`src/rtl/uart_pkg.sv`:
```
`default_nettype none
// ============================================================================
// Module      : uart_pkg
// Description : Shared constants, baud derivation helper and the state
//               encoding used by both halves of the UART loopback.
// Revision    : 1.0  initial release
// ============================================================================
package uart_pkg;

    localparam int DEFAULT_CLK_FREQ  = 50_000_000;
    localparam int DEFAULT_BAUD_RATE = 115_200;

    // Integer division: any fractional clock per bit is dropped.
    function automatic int calc_bit_cycles(input int clk_freq, input int baud_rate);
        return clk_freq / baud_rate;
    endfunction

    localparam int BIT_CYCLES  = calc_bit_cycles(DEFAULT_CLK_FREQ, DEFAULT_BAUD_RATE);
    localparam int HALF_CYCLES = BIT_CYCLES / 2;

    typedef enum logic [1:0] {
        ST_IDLE  = 2'd0,
        ST_START = 2'd1,
        ST_DATA  = 2'd2,
        ST_STOP  = 2'd3
    } uart_state_e;

endpackage
`default_nettype wire

```
`src/rtl/uart_tx_rx_loopback_if.sv`:
```
`default_nettype none
// ============================================================================
// Module      : uart_tx_rx_loopback_if
// Description : User-side signals of the UART loopback block.
//               master : drives manual_start / uart_data_in, observes results
//               slave  : the loopback block itself
//   manual_start   transmit request (rising edge starts one frame)
//   uart_data_in   byte to transmit
//   uart_data_out  last correctly received byte
//   uart_done      1-cycle pulse when uart_data_out updates
//   tx_done        1-cycle pulse at the end of the transmitted stop bit
// Revision    : 1.0  initial release
// ============================================================================
interface uart_tx_rx_loopback_if;

    logic       manual_start;
    logic [7:0] uart_data_in;
    logic [7:0] uart_data_out;
    logic       uart_done;
    logic       tx_done;

    modport master (
        output manual_start,
        output uart_data_in,
        input  uart_data_out,
        input  uart_done,
        input  tx_done
    );

    modport slave (
        input  manual_start,
        input  uart_data_in,
        output uart_data_out,
        output uart_done,
        output tx_done
    );

endinterface
`default_nettype wire

```
`src/rtl/uart_rx_core.sv`:
```
`default_nettype none
// ============================================================================
// Module      : uart_rx_core
// Description : 8N1 receiver with line synchroniser, start-bit glitch
//               rejection and framing-error discard.
//   clk     system clock
//   rst_n   asynchronous active-low reset
//   i_line  serial line, idle high
//   o_data  last correctly framed byte, held between frames
//   o_done  1-cycle pulse when o_data updates
// Revision    : 1.0  initial release
// ============================================================================
module uart_rx_core #(
    parameter int BIT_CYCLES = uart_pkg::BIT_CYCLES
) (
    input  wire logic       clk,
    input  wire logic       rst_n,
    input  wire logic       i_line,
    output logic [7:0]      o_data,
    output logic            o_done
);
    import uart_pkg::*;

    localparam int               HALF_CYCLES = BIT_CYCLES / 2;
    localparam int               CNT_W       = $clog2(BIT_CYCLES);
    localparam logic [CNT_W-1:0] c_bit_last  = CNT_W'(BIT_CYCLES - 1);
    localparam logic [CNT_W-1:0] c_half_last = CNT_W'(HALF_CYCLES - 1);

    logic              r_sync1;
    logic              r_sync2;
    logic              r_prev;
    logic              w_fall;
    uart_state_e       r_state;
    logic [CNT_W-1:0]  r_cnt;
    logic [2:0]        r_bit_idx;
    logic [7:0]        r_shift;
    logic [7:0]        r_data;
    logic              r_done;

    assign w_fall = r_prev & ~r_sync2;

    always_ff @(posedge clk or negedge rst_n) begin
        if (!rst_n) begin
            r_sync1   <= 1'b1;
            r_sync2   <= 1'b1;
            r_prev    <= 1'b1;
            r_state   <= ST_IDLE;
            r_cnt     <= '0;
            r_bit_idx <= 3'd0;
            r_shift   <= 8'h00;
            r_data    <= 8'h00;
            r_done    <= 1'b0;
        end else begin
            r_sync1 <= i_line;
            r_sync2 <= r_sync1;
            r_prev  <= r_sync2;
            r_done  <= 1'b0;
            case (r_state)
                ST_IDLE: begin
                    r_cnt     <= '0;
                    r_bit_idx <= 3'd0;
                    if (w_fall) begin
                        r_state <= ST_START;
                    end
                end
                ST_START: begin
                    // Half a bit in: still low means a real start bit, and
                    // every later sample lands on a bit centre.
                    if (r_cnt == c_half_last) begin
                        r_cnt   <= '0;
                        r_state <= r_sync2 ? ST_IDLE : ST_DATA;
                    end else begin
                        r_cnt <= r_cnt + CNT_W'(1);
                    end
                end
                ST_DATA: begin
                    if (r_cnt == c_bit_last) begin
                        r_cnt   <= '0;
                        r_shift <= {r_sync2, r_shift[7:1]};
                        if (r_bit_idx == 3'd7) begin
                            r_bit_idx <= 3'd0;
                            r_state   <= ST_STOP;
                        end else begin
                            r_bit_idx <= r_bit_idx + 3'd1;
                        end
                    end else begin
                        r_cnt <= r_cnt + CNT_W'(1);
                    end
                end
                ST_STOP: begin
                    if (r_cnt == c_bit_last) begin
                        r_cnt   <= '0;
                        r_state <= ST_IDLE;
                        // A low stop bit is a framing error: drop the byte.
                        if (r_sync2) begin
                            r_data <= r_shift;
                            r_done <= 1'b1;
                        end
                    end else begin
                        r_cnt <= r_cnt + CNT_W'(1);
                    end
                end
                default: begin
                    r_state <= ST_IDLE;
                end
            endcase
        end
    end

    assign o_data = r_data;
    assign o_done = r_done;

endmodule
`default_nettype wire

```
`src/rtl/uart_tx_core.sv`:
```
`default_nettype none
// ============================================================================
// Module      : uart_tx_core
// Description : Start-request synchroniser and rising-edge detector, plus
//               8N1 transmitter driving a registered serial line.
//   clk        system clock
//   rst_n      asynchronous active-low reset
//   i_start    asynchronous transmit request (edge triggered)
//   i_data     byte latched on the detected start edge
//   o_line     serial line, idle high
//   o_tx_done  1-cycle pulse on the last clock of the stop bit
// Revision    : 1.0  initial release
// ============================================================================
module uart_tx_core #(
    parameter int BIT_CYCLES = uart_pkg::BIT_CYCLES
) (
    input  wire logic       clk,
    input  wire logic       rst_n,
    input  wire logic       i_start,
    input  wire logic [7:0] i_data,
    output logic            o_line,
    output logic            o_tx_done
);
    import uart_pkg::*;

    localparam int              CNT_W      = $clog2(BIT_CYCLES);
    localparam logic [CNT_W-1:0] c_bit_last = CNT_W'(BIT_CYCLES - 1);

    logic              r_sync1;
    logic              r_sync2;
    logic              r_sync3;
    logic              w_start_pulse;
    uart_state_e       r_state;
    logic [CNT_W-1:0]  r_cnt;
    logic [2:0]        r_bit_idx;
    logic [7:0]        r_shift;
    logic              r_line;
    logic              r_tx_done;

    // Synchroniser clears to 0, so a level already high at reset release
    // still produces one edge.
    assign w_start_pulse = r_sync2 & ~r_sync3;

    always_ff @(posedge clk or negedge rst_n) begin
        if (!rst_n) begin
            r_sync1   <= 1'b0;
            r_sync2   <= 1'b0;
            r_sync3   <= 1'b0;
            r_state   <= ST_IDLE;
            r_cnt     <= '0;
            r_bit_idx <= 3'd0;
            r_shift   <= 8'h00;
            r_line    <= 1'b1;
            r_tx_done <= 1'b0;
        end else begin
            r_sync1   <= i_start;
            r_sync2   <= r_sync1;
            r_sync3   <= r_sync2;
            r_tx_done <= 1'b0;
            case (r_state)
                ST_IDLE: begin
                    r_line    <= 1'b1;
                    r_cnt     <= '0;
                    r_bit_idx <= 3'd0;
                    if (w_start_pulse) begin
                        r_shift <= i_data;
                        r_line  <= 1'b0;
                        r_state <= ST_START;
                    end
                end
                ST_START: begin
                    if (r_cnt == c_bit_last) begin
                        r_cnt   <= '0;
                        r_line  <= r_shift[0];
                        r_state <= ST_DATA;
                    end else begin
                        r_cnt <= r_cnt + CNT_W'(1);
                    end
                end
                ST_DATA: begin
                    if (r_cnt == c_bit_last) begin
                        r_cnt   <= '0;
                        // The line always presents r_shift[0]; shifting right
                        // exposes the next bit one period later.
                        r_shift <= {1'b0, r_shift[7:1]};
                        if (r_bit_idx == 3'd7) begin
                            r_bit_idx <= 3'd0;
                            r_line    <= 1'b1;
                            r_state   <= ST_STOP;
                        end else begin
                            r_bit_idx <= r_bit_idx + 3'd1;
                            r_line    <= r_shift[1];
                        end
                    end else begin
                        r_cnt <= r_cnt + CNT_W'(1);
                    end
                end
                ST_STOP: begin
                    if (r_cnt == c_bit_last) begin
                        r_cnt     <= '0;
                        r_tx_done <= 1'b1;
                        r_state   <= ST_IDLE;
                    end else begin
                        r_cnt <= r_cnt + CNT_W'(1);
                    end
                end
                default: begin
                    r_line  <= 1'b1;
                    r_state <= ST_IDLE;
                end
            endcase
        end
    end

    assign o_line    = r_line;
    assign o_tx_done = r_tx_done;

endmodule
`default_nettype wire

```
`src/rtl/uart_tx_rx_loopback.sv`:
```
`default_nettype none
// ============================================================================
// Module      : uart_tx_rx_loopback
// Description : UART link self-test. A rising edge on manual_start sends
//               uart_data_in as an 8N1 frame on an internal line that feeds
//               a receiver; the received byte appears on uart_data_out.
//   clk    system clock
//   rst_n  asynchronous active-low reset
//   bus    slave side of uart_tx_rx_loopback_if (manual_start,
//          uart_data_in, uart_data_out, uart_done, tx_done)
// Revision    : 1.0  initial release
// ============================================================================
module uart_tx_rx_loopback #(
    parameter int CLK_FREQ  = uart_pkg::DEFAULT_CLK_FREQ,
    parameter int BAUD_RATE = uart_pkg::DEFAULT_BAUD_RATE
) (
    input  wire logic               clk,
    input  wire logic               rst_n,
    uart_tx_rx_loopback_if.slave    bus
);
    import uart_pkg::*;

    localparam int BIT_CYCLES = calc_bit_cycles(CLK_FREQ, BAUD_RATE);

    logic w_line;

    uart_tx_core #(
        .BIT_CYCLES (BIT_CYCLES)
    ) u_tx (
        .clk       (clk),
        .rst_n     (rst_n),
        .i_start   (bus.manual_start),
        .i_data    (bus.uart_data_in),
        .o_line    (w_line),
        .o_tx_done (bus.tx_done)
    );

    uart_rx_core #(
        .BIT_CYCLES (BIT_CYCLES)
    ) u_rx (
        .clk    (clk),
        .rst_n  (rst_n),
        .i_line (w_line),
        .o_data (bus.uart_data_out),
        .o_done (bus.uart_done)
    );

endmodule
`default_nettype wire

```
`src/flat_wrapper.sv`:
```
// flat-port wrapper written by rule: the top's interface ports become plain ports
module uart_tx_rx_loopback_flat import uart_pkg::*;
#(
    parameter int CLK_FREQ  = uart_pkg::DEFAULT_CLK_FREQ,
    parameter int BAUD_RATE = uart_pkg::DEFAULT_BAUD_RATE
)
  (clk, rst_n, bus_manual_start, bus_uart_data_in, bus_uart_data_out, bus_uart_done, bus_tx_done);
  uart_tx_rx_loopback_if bus_i ();
  input  wire logic clk;
  input  wire logic rst_n;
  input wire logic [$bits(bus_i.manual_start)-1:0] bus_manual_start;
  input wire logic [$bits(bus_i.uart_data_in)-1:0] bus_uart_data_in;
  output wire logic [$bits(bus_i.uart_data_out)-1:0] bus_uart_data_out;
  output wire logic [$bits(bus_i.uart_done)-1:0] bus_uart_done;
  output wire logic [$bits(bus_i.tx_done)-1:0] bus_tx_done;
  assign bus_i.manual_start = bus_manual_start;
  assign bus_i.uart_data_in = bus_uart_data_in;
  assign bus_uart_data_out = bus_i.uart_data_out;
  assign bus_uart_done = bus_i.uart_done;
  assign bus_tx_done = bus_i.tx_done;
  uart_tx_rx_loopback #(.CLK_FREQ(CLK_FREQ), .BAUD_RATE(BAUD_RATE)) u_core (.clk(clk), .rst_n(rst_n), .bus(bus_i));
endmodule
```
`config.mk`:
```
export PLATFORM = asap7
export DESIGN_NAME = uart_tx_rx_loopback_flat
export DESIGN_NICKNAME = d
export VERILOG_FILES = /design/src/rtl/uart_pkg.sv /design/src/rtl/uart_tx_rx_loopback_if.sv /design/src/rtl/uart_rx_core.sv /design/src/rtl/uart_tx_core.sv /design/src/rtl/uart_tx_rx_loopback.sv /design/src/flat_wrapper.sv
export SDC_FILE = /design/constraint.sdc
export NUM_CORES = 1
export LEC_CHECK = 0
export ABC_CLOCK_PERIOD_IN_PS = 190
export BUFFER_PORTS_ARGS = -buffer_cell BUFx4_ASAP7_75t_R
export CAP_MARGIN = 0
export CORE_MARGIN = 2.5
export CORE_UTILIZATION = 55
export CORNER = BC
export CTS_CLUSTER_DIAMETER = 40
export CTS_CLUSTER_SIZE = 8
export DETAILED_ROUTE_END_ITERATION = 6
export GPL_ROUTABILITY_DRIVEN = 0
export PLACE_DENSITY = 0.78
export SLEW_MARGIN = 10
export SYNTH_ARGS = -nofsm -noshare
export SYNTH_HDL_FRONTEND = slang
export SYNTH_HIERARCHICAL = 1
export SYNTH_MINIMUM_KEEP_SIZE = 0
export SYNTH_SLANG_ARGS = --single-unit
```
`constraint.sdc`:
```
# times in ps, capacitances in fF
create_clock -name clk -period 190 [get_ports clk]
set_input_delay 28.5 -clock clk [delete_from_list [all_inputs] [get_ports clk]]
set_output_delay 28.5 -clock clk [all_outputs]
set_load 10 [all_outputs]
```
==> impl_metrics.csv, run 1 <==
group,metric,value,unit
outcome,status,"finished clean",
pwr,sw_frac_of_total,0.3581,
clock_network,htree_levels,3,
sta,min_period,186.9,ps
synth,async_reset_ff_frac,1.000,
global_routing,grt_util_all_layers,0.04822,
floorplan,rows,32,
critical_path,worstSetupPathType,"reg2reg",
layout,area_growth,21.60,%
global_routing,grt_pass1_vias,2736,
synth,yosysUniqueCellTypes,39,
synth,synthCells,291,
clock_network,cts_buffers,9,
drt,totalWireLength,753,um
floorplan,die-area,198.1,sq um
floorplan,pin_count,21,
global_routing,grt_remaining_overflow,0,
drt,wl_per_cell,1.612,um
sta,fin_hold_ws,1.114,ps
sta,drv_slew,0,
synth,avgSynthCellArea,0.1557,sq um
global_routing,grt_start_max_net_pins,51,
worst_hold_path,min_path_type,"in2async",
drt,drtIter0Drc,99,
floorplan,initial_core_util,0.5814,
layout,final_area,55.08,sq um
drt,ant_nets,0,
pwr,cellLeakagePower,28.52,nW
sta,clock_skew,4.468,ps
critical_path,path_max_fanout,4,
drt,first_pass_iters,2,
pwr,power_density,23050,mW/mm^2
synth,netlist_area,45.30,sq um
pwr,clkPwrFrac,0.281,
layout,n_antenna_cell,0,
clock_network,clock-root-buffer,"BUFx2",
run,maxCapViolations,0,
critical_path,cp_data_arrival_time,220,ps
sta,setup_viol,0,
critical_path,critPathLaunch,"u_core/u_tx/r_cnt[0]",
clock_network,clk_latency,46,ps
layout,post-route-util,0.7070,
clock_network,numClockSinks,61,
sta,tightest_slew,102.3,ps
synth,ys_seq_area_frac,0.5105,
critical_path,start_kind,"flip-flop",
sta,hold_viol,0,
pwr,power_frac_comb,0.317,
pwr,power.switching,0.0004546,W
clock_network,clk_pin_slew,27,ps
floorplan,die_h,14.08,um
sta,relSlewSlack,0.6803,
pwr,p_int,0.0008150,W
critical_path,worstPathRequired,223,ps
drt,viasPerCell,6.478,
clock_network,cts_tree,"done",
critical_path,r2r-start,"u_core/u_tx/r_cnt[0]",
sta,timing.fmax,5.351,GHz
layout,layout_common_cells,"DFFASRHQNx1 (61), TIEHIx1 (61), INVx1 (33), AOI21x1 (25), AND4x1 (23)",
synth,ys_warn_count,35,
drt,dr_total_vias,3025,
global_routing,grt_pass1_wl,1.275,mm
critical_path,regToRegSetupSlack,3,ps
placed_design,port_buffers,20,
sta,fin_tns_setup,0,ps
floorplan,coreArea,77.92,sq um
drt,drc,0,
layout,final_nets,409,
pwr,seqPwrFrac,0.402,
layout,drive_gt1_frac,0.2878,
placed_design,place_area,52.78,sq um
placed_design,dpl.hpwl,546.6,um
clock_network,clockBufferDepth,2,
floorplan,die_w,14.08,um
synth,synth_top_flop_cell,"DFFASRHQNx1",
critical_path,endpoint_kind,"flip-flop",
synth,synth_seq_cells,61,
sta,fin_crit_sh,0.9835,
sta,rsz0062_at_grt,"no",
pwr,peakVddDrop,5.713,mV
## repair_timing
item                                   4_1_cts  5_1_grt
hold buffers                                 4        0
setup buffers                                1        2
gates resized for setup                      0        1
pin swaps                                    1        2
setup endpoints to repair                    4       12
endpoints found under the hold margin       27        0
## cells by family (layout without fill, tap and decap cells)
logic type	after synthesis	count (layout)	synth area share
AND/OR/NAND/NOR	103	103	0.2253
AO/OA/AOI/OAI	68	68	0.1719
flip-flops	61	61	0.5105
buffers and inverters	50	103	0.06534
XOR/XNOR	7	7	0.02510
other	2	61	0.001931
## power by group through the flow
| stage | registers (W) | logic [W] | clock network [W] |
|---|---|---|---|
| after CTS | 0.000511 | 0.000400 | 0.000359 |
| after global routing | 0.000516 | 0.000421 | 0.000379 |
| after detailed placement | 0.000523 | 0.000390 | 0 |
| after floorplan | 0.000530 | 0.000293 | 0 |
| final | 0.000511 | 0.000402 | 0.000357 |
| after global placement | 0.000520 | 0.000381 | 0 |
## metal layers
layer,routed length [um],track usage,vias up
M3,390,0.09567,169
M7,0,0,-
M5,19,0.01654,0
M6,0,0,0
M2,275,0.1070,1657
M4,68,0.01584,22
M1,-,-,1177
## metrics by stage
step	cells	setup WS (ps)	power [W]
floorplan	350	0.5908	0.0008234
global placement	444	1.735	0.0009008
detailed placement	444	-2.785	0.0009121
CTS	465	3.132	0.001271
global route	467	0.1590	0.001316
finish	467	3.127	0.001270
## area by class of cell
cell class | count | area [sq um]
Clock buffer | 11 | 1.123
Clock inverter | 5 | 0.4811
Fill cell | 381 | 22.83
Inverter | 35 | 1.589
Multi-Input combinational cell | 178 | 19.13
Sequential cell | 61 | 23.12
Tap cell | 64 | 1.866
Tie cell | 61 | 2.668
Timing Repair Buffer | 52 | 5.103
## cells in the mapped netlist (2+ instances only)
master | number | area share
DFFASRHQNx1 | 61 | 0.51
NAND3x1 | 2 | 0.0071
BUFx6f | 3 | 0.0097
TIEHIx1 | 2 | 0.0019
INVx1 | 33 | 0.032
OR2x2 | 4 | 0.0077
AND2x2 | 7 | 0.014
AND3x1 | 14 | 0.027
BUFx3 | 4 | 0.0077
OR3x1 | 9 | 0.017
OR4x1 | 4 | 0.0090
XNOR2x2 | 3 | 0.011
OAI21x1 | 8 | 0.021
BUFx2 | 8 | 0.013
AOI21x1 | 25 | 0.064
XOR2x2 | 3 | 0.011
OR5x1 | 3 | 0.0077
AND4x1 | 23 | 0.052
OA21x2 | 9 | 0.020
OA211x2 | 13 | 0.033
AND5x1 | 5 | 0.013
NOR2x1 | 7 | 0.014
AO32x1 | 2 | 0.0051
NAND2x1 | 18 | 0.035
AO21x1 | 7 | 0.014
## worst max-delay path, cell delays in order (launching register included)
cell and delay, ps:
DFFASRHQNx1 52, OR4x2 39, OR3x2 30, OR2x6 22, OAI21x1 9, AND3x2 21
## sequential cells by signal (all words and copies together), names as in the netlist
register               cells
u_core/u_tx/r_cnt          9
u_core/u_tx/r_state        2
u_core/u_tx/r_sync3        1
u_core/u_tx/r_sync2        1
u_core/u_tx/r_shift        8
u_core/u_rx/r_prev         1
u_core/u_tx/o_tx_done      1
u_core/u_rx/r_cnt          9
u_core/u_rx/o_data         8
u_core/u_tx/r_sync1        1
u_core/u_tx/r_bit_idx      3
u_core/u_tx/o_line         1
u_core/u_rx/r_shift        8
u_core/u_rx/r_sync1        1
u_core/u_rx/r_bit_idx      3
u_core/u_rx/o_done         1
u_core/u_rx/r_state        2
u_core/u_rx/r_sync2        1
## final timing paths
path	endpoint	depth (start not counted)
setup / recovery	u_core/u_tx/r_cnt[8]	5
hold / removal	u_core/u_rx/r_state[1]	2
setup reg to reg	u_core/u_tx/r_cnt[8]	5
hold reg to reg	u_core/u_rx/r_sync2	1
max in group asynchronous	u_core/u_rx/o_data[6]	3
min in group clk	u_core/u_tx/r_sync1	3
Power figures use the tool's default switching activity.
==> run 2: changes to the inputs <==
--- a/config.mk
+++ b/config.mk
@@ -16,6 +16,7 @@
 export DETAILED_ROUTE_END_ITERATION = 6
 export GPL_ROUTABILITY_DRIVEN = 0
 export PLACE_DENSITY = 0.78
+export RECOVER_POWER = 100
 export SLEW_MARGIN = 10
 export SYNTH_ARGS = -nofsm -noshare
 export SYNTH_HDL_FRONTEND = slang
==> run 2 against run 1 <==
Compared with the run above: critical path depth rose by 1; register-to-register slack barely moved; worst setup slack got worse by 0.39 ps; hold slack improved by 7.3 ps; critical endpoint is now u_core/u_rx/r_shift[4]; largest power group unchanged; power fell by 0.40%; non-clock buffer count did not move.
==> impl_metrics.csv, run 2 (same netlist as run 1, synthesis figures left out) <==
group,metric,value,unit
critical_path,worstPathRequired,231,ps
pwr,power_density,23170,mW/mm^2
pwr,p_total,0.001265,W
layout,final_nets,409,
placed_design,port_buffers,20,
floorplan,rows,32,
layout,area_growth,20.47,%
global_routing,grt_pass1_vias,2736,
critical_path,endpoint,"u_core/u_rx/r_shift[4]",
sta,tightest_slew,170.8,ps
clock_network,cts_buffers,9,
sta,drv_slew,0,
sta,fin_crit_sh,0.9856,
critical_path,r2r-end,"u_core/u_rx/r_shift[4]",
critical_path,r2r-start,"u_core/u_rx/r_cnt[5]",
pwr,peakVddDrop,5.712,mV
clock_network,numClockSinks,61,
critical_path,endpoint_kind,"flip-flop",
global_routing,grt_start_max_net_pins,51,
drt,viasPerCell,6.514,
clock_network,clk_latency,47,ps
layout,n_antenna_cell,0,
pwr,cellLeakagePower,27.60,nW
clock_network,clk_pin_slew,27,ps
critical_path,path_max_fanout,16,
drt,dr_total_vias,3042,
clock_network,cts_tree,"done",
sta,hold_viol,0,
floorplan,pin_count,21,
layout,fin_cells,467,
critical_path,regToRegSetupSlack,3,ps
worst_hold_path,hold_depth,3,
drt,drc,0,
outcome,status,"finished clean",
sta,clock_skew,4.860,ps
global_routing,grt_pass1_wl,1.275,mm
floorplan,die_w,14.08,um
drt,drtIter0Drc,97,
layout,nFillCells,390,
drt,first_pass_iters,2,
clock_network,clockBufferDepth,2,
sta,setup_viol,0,
sta,rsz0062_at_grt,"no",
layout,drive_gt1_frac,0.2878,
drt,ant_nets,0,
worst_hold_path,min_path_type,"in2reg",
drt,wl_per_cell,1.612,um
sta,min_period,187.3,ps
floorplan,die_h,14.08,um
floorplan,initial_core_util,0.5814,
drt,totalWireLength,753,um
critical_path,start_kind,"flip-flop",
global_routing,grt_remaining_overflow,0,
sta,relSlewSlack,0.4662,
layout,top_regs,"u_core/u_rx/r_cnt x9, u_core/u_tx/r_cnt x9",
floorplan,die-area,198.1,sq um
run,maxCapViolations,0,
clock_network,clock-root-buffer,"BUFx2",
critical_path,cp_data_arrival_time,228,ps
placed_design,placedCellCount,444,
sta,timing.fmax,5.340,GHz
floorplan,coreArea,77.92,sq um
layout,layout_common_cells,"DFFASRHQNx1 (61), TIEHIx1 (61), INVx1 (33), BUFx2 (29), AOI21x1 (25)",
global_routing,grt_util_all_layers,0.04822,
critical_path,worstSetupPathType,"reg2reg",
critical_path,critPathLaunch,"u_core/u_rx/r_cnt[5]",
placed_design,dpl.hpwl,546.6,um
clock_network,htree_levels,3,
critical_path,rr_worst_depth,6,
## run 2: layer usage
metal  up-vias  routed length [um]  part of all wire  GRT usage
M1        1177                   -                 -          -
M2        1673                 278              0.37     0.1070
M3         170                 389              0.52    0.09567
M4          22                  65             0.086    0.01584
M5           0                  19             0.025    0.01654
M6           0                   0                 0          0
M7           -                   0                 0          0
## run 2: worst min-delay path by stage
stage                                   start                    to  slack, ps
after floorplan                         rst_n    u_core/u_rx/r_prev          3
after global placement    u_core/u_rx/r_sync1   u_core/u_rx/r_sync2         32
after detailed placement  u_core/u_rx/r_sync1   u_core/u_rx/r_sync2         32
after CTS                               rst_n  u_core/u_rx/r_cnt[8]          6
after global routing         bus_manual_start   u_core/u_tx/r_sync1          5
final                        bus_manual_start   u_core/u_tx/r_sync1          8
## run 2: area by class of cell
cell class                      count  area [sq um]  share of cell area
Clock buffer                       11         1.123             0.02057
Clock inverter                      5        0.4811            0.008816
Inverter                           35         1.589             0.02912
Multi-Input combinational cell    178         19.13              0.3505
Sequential cell                    61         23.12              0.4237
Tap cell                           64         1.866             0.03420
Tie cell                           61         2.668             0.04889
Timing Repair Buffer               52         4.593             0.08416
## run 2: through the flow
stage | worst slack [ps] | hold slack [ps] | instance area (sq um) | setup TNS (ps) | utilization
6_report | 2.739 | 8.419 | 54.57 | 0 | 0.7004
5_1_grt | 0.1590 | 5.126 | 54.57 | 0 | 0.7004
4_1_cts | 3.132 | 5.733 | 54.82 | 0 | 0.7036
3_5_place_dp | -2.785 | 31.50 | 52.78 | -9.519 | 0.6774
3_3_place_gp | 1.735 | 31.81 | 52.78 | 0 | 0.6774
2_1_floorplan | 0.5908 | 2.708 | 47.88 | 0 | -
## run 2: report_power, final
| part | switching [W] | total, W | internal [W] | leakage, nW |
|---|---|---|---|---|
| Combinational | 0.000197 | 0.000396 | 0.000199 | 19.7 |
| Clock | 0.000202 | 0.000357 | 0.000155 | 1.22 |
| Sequential | 0.0000544 | 0.000511 | 0.000457 | 6.69 |
## run 2: critical path: stages, from the launching register on
cell and delay, ps:
DFFASRHQNx1 46, BUFx3 21, NOR2x1 9, AND5x1 43, BUFx4f 26, AND4x1 26
AOI21x1 7
## run 2: timing repair
item                                    in CTS  in global routing
hold buffers                                 4                  0
pin swaps                                    1                  2
setup buffers                                1                  2
hold endpoints to repair                    27                  0
endpoints found under the setup margin       4                 12
gates resized for setup                      0                  1
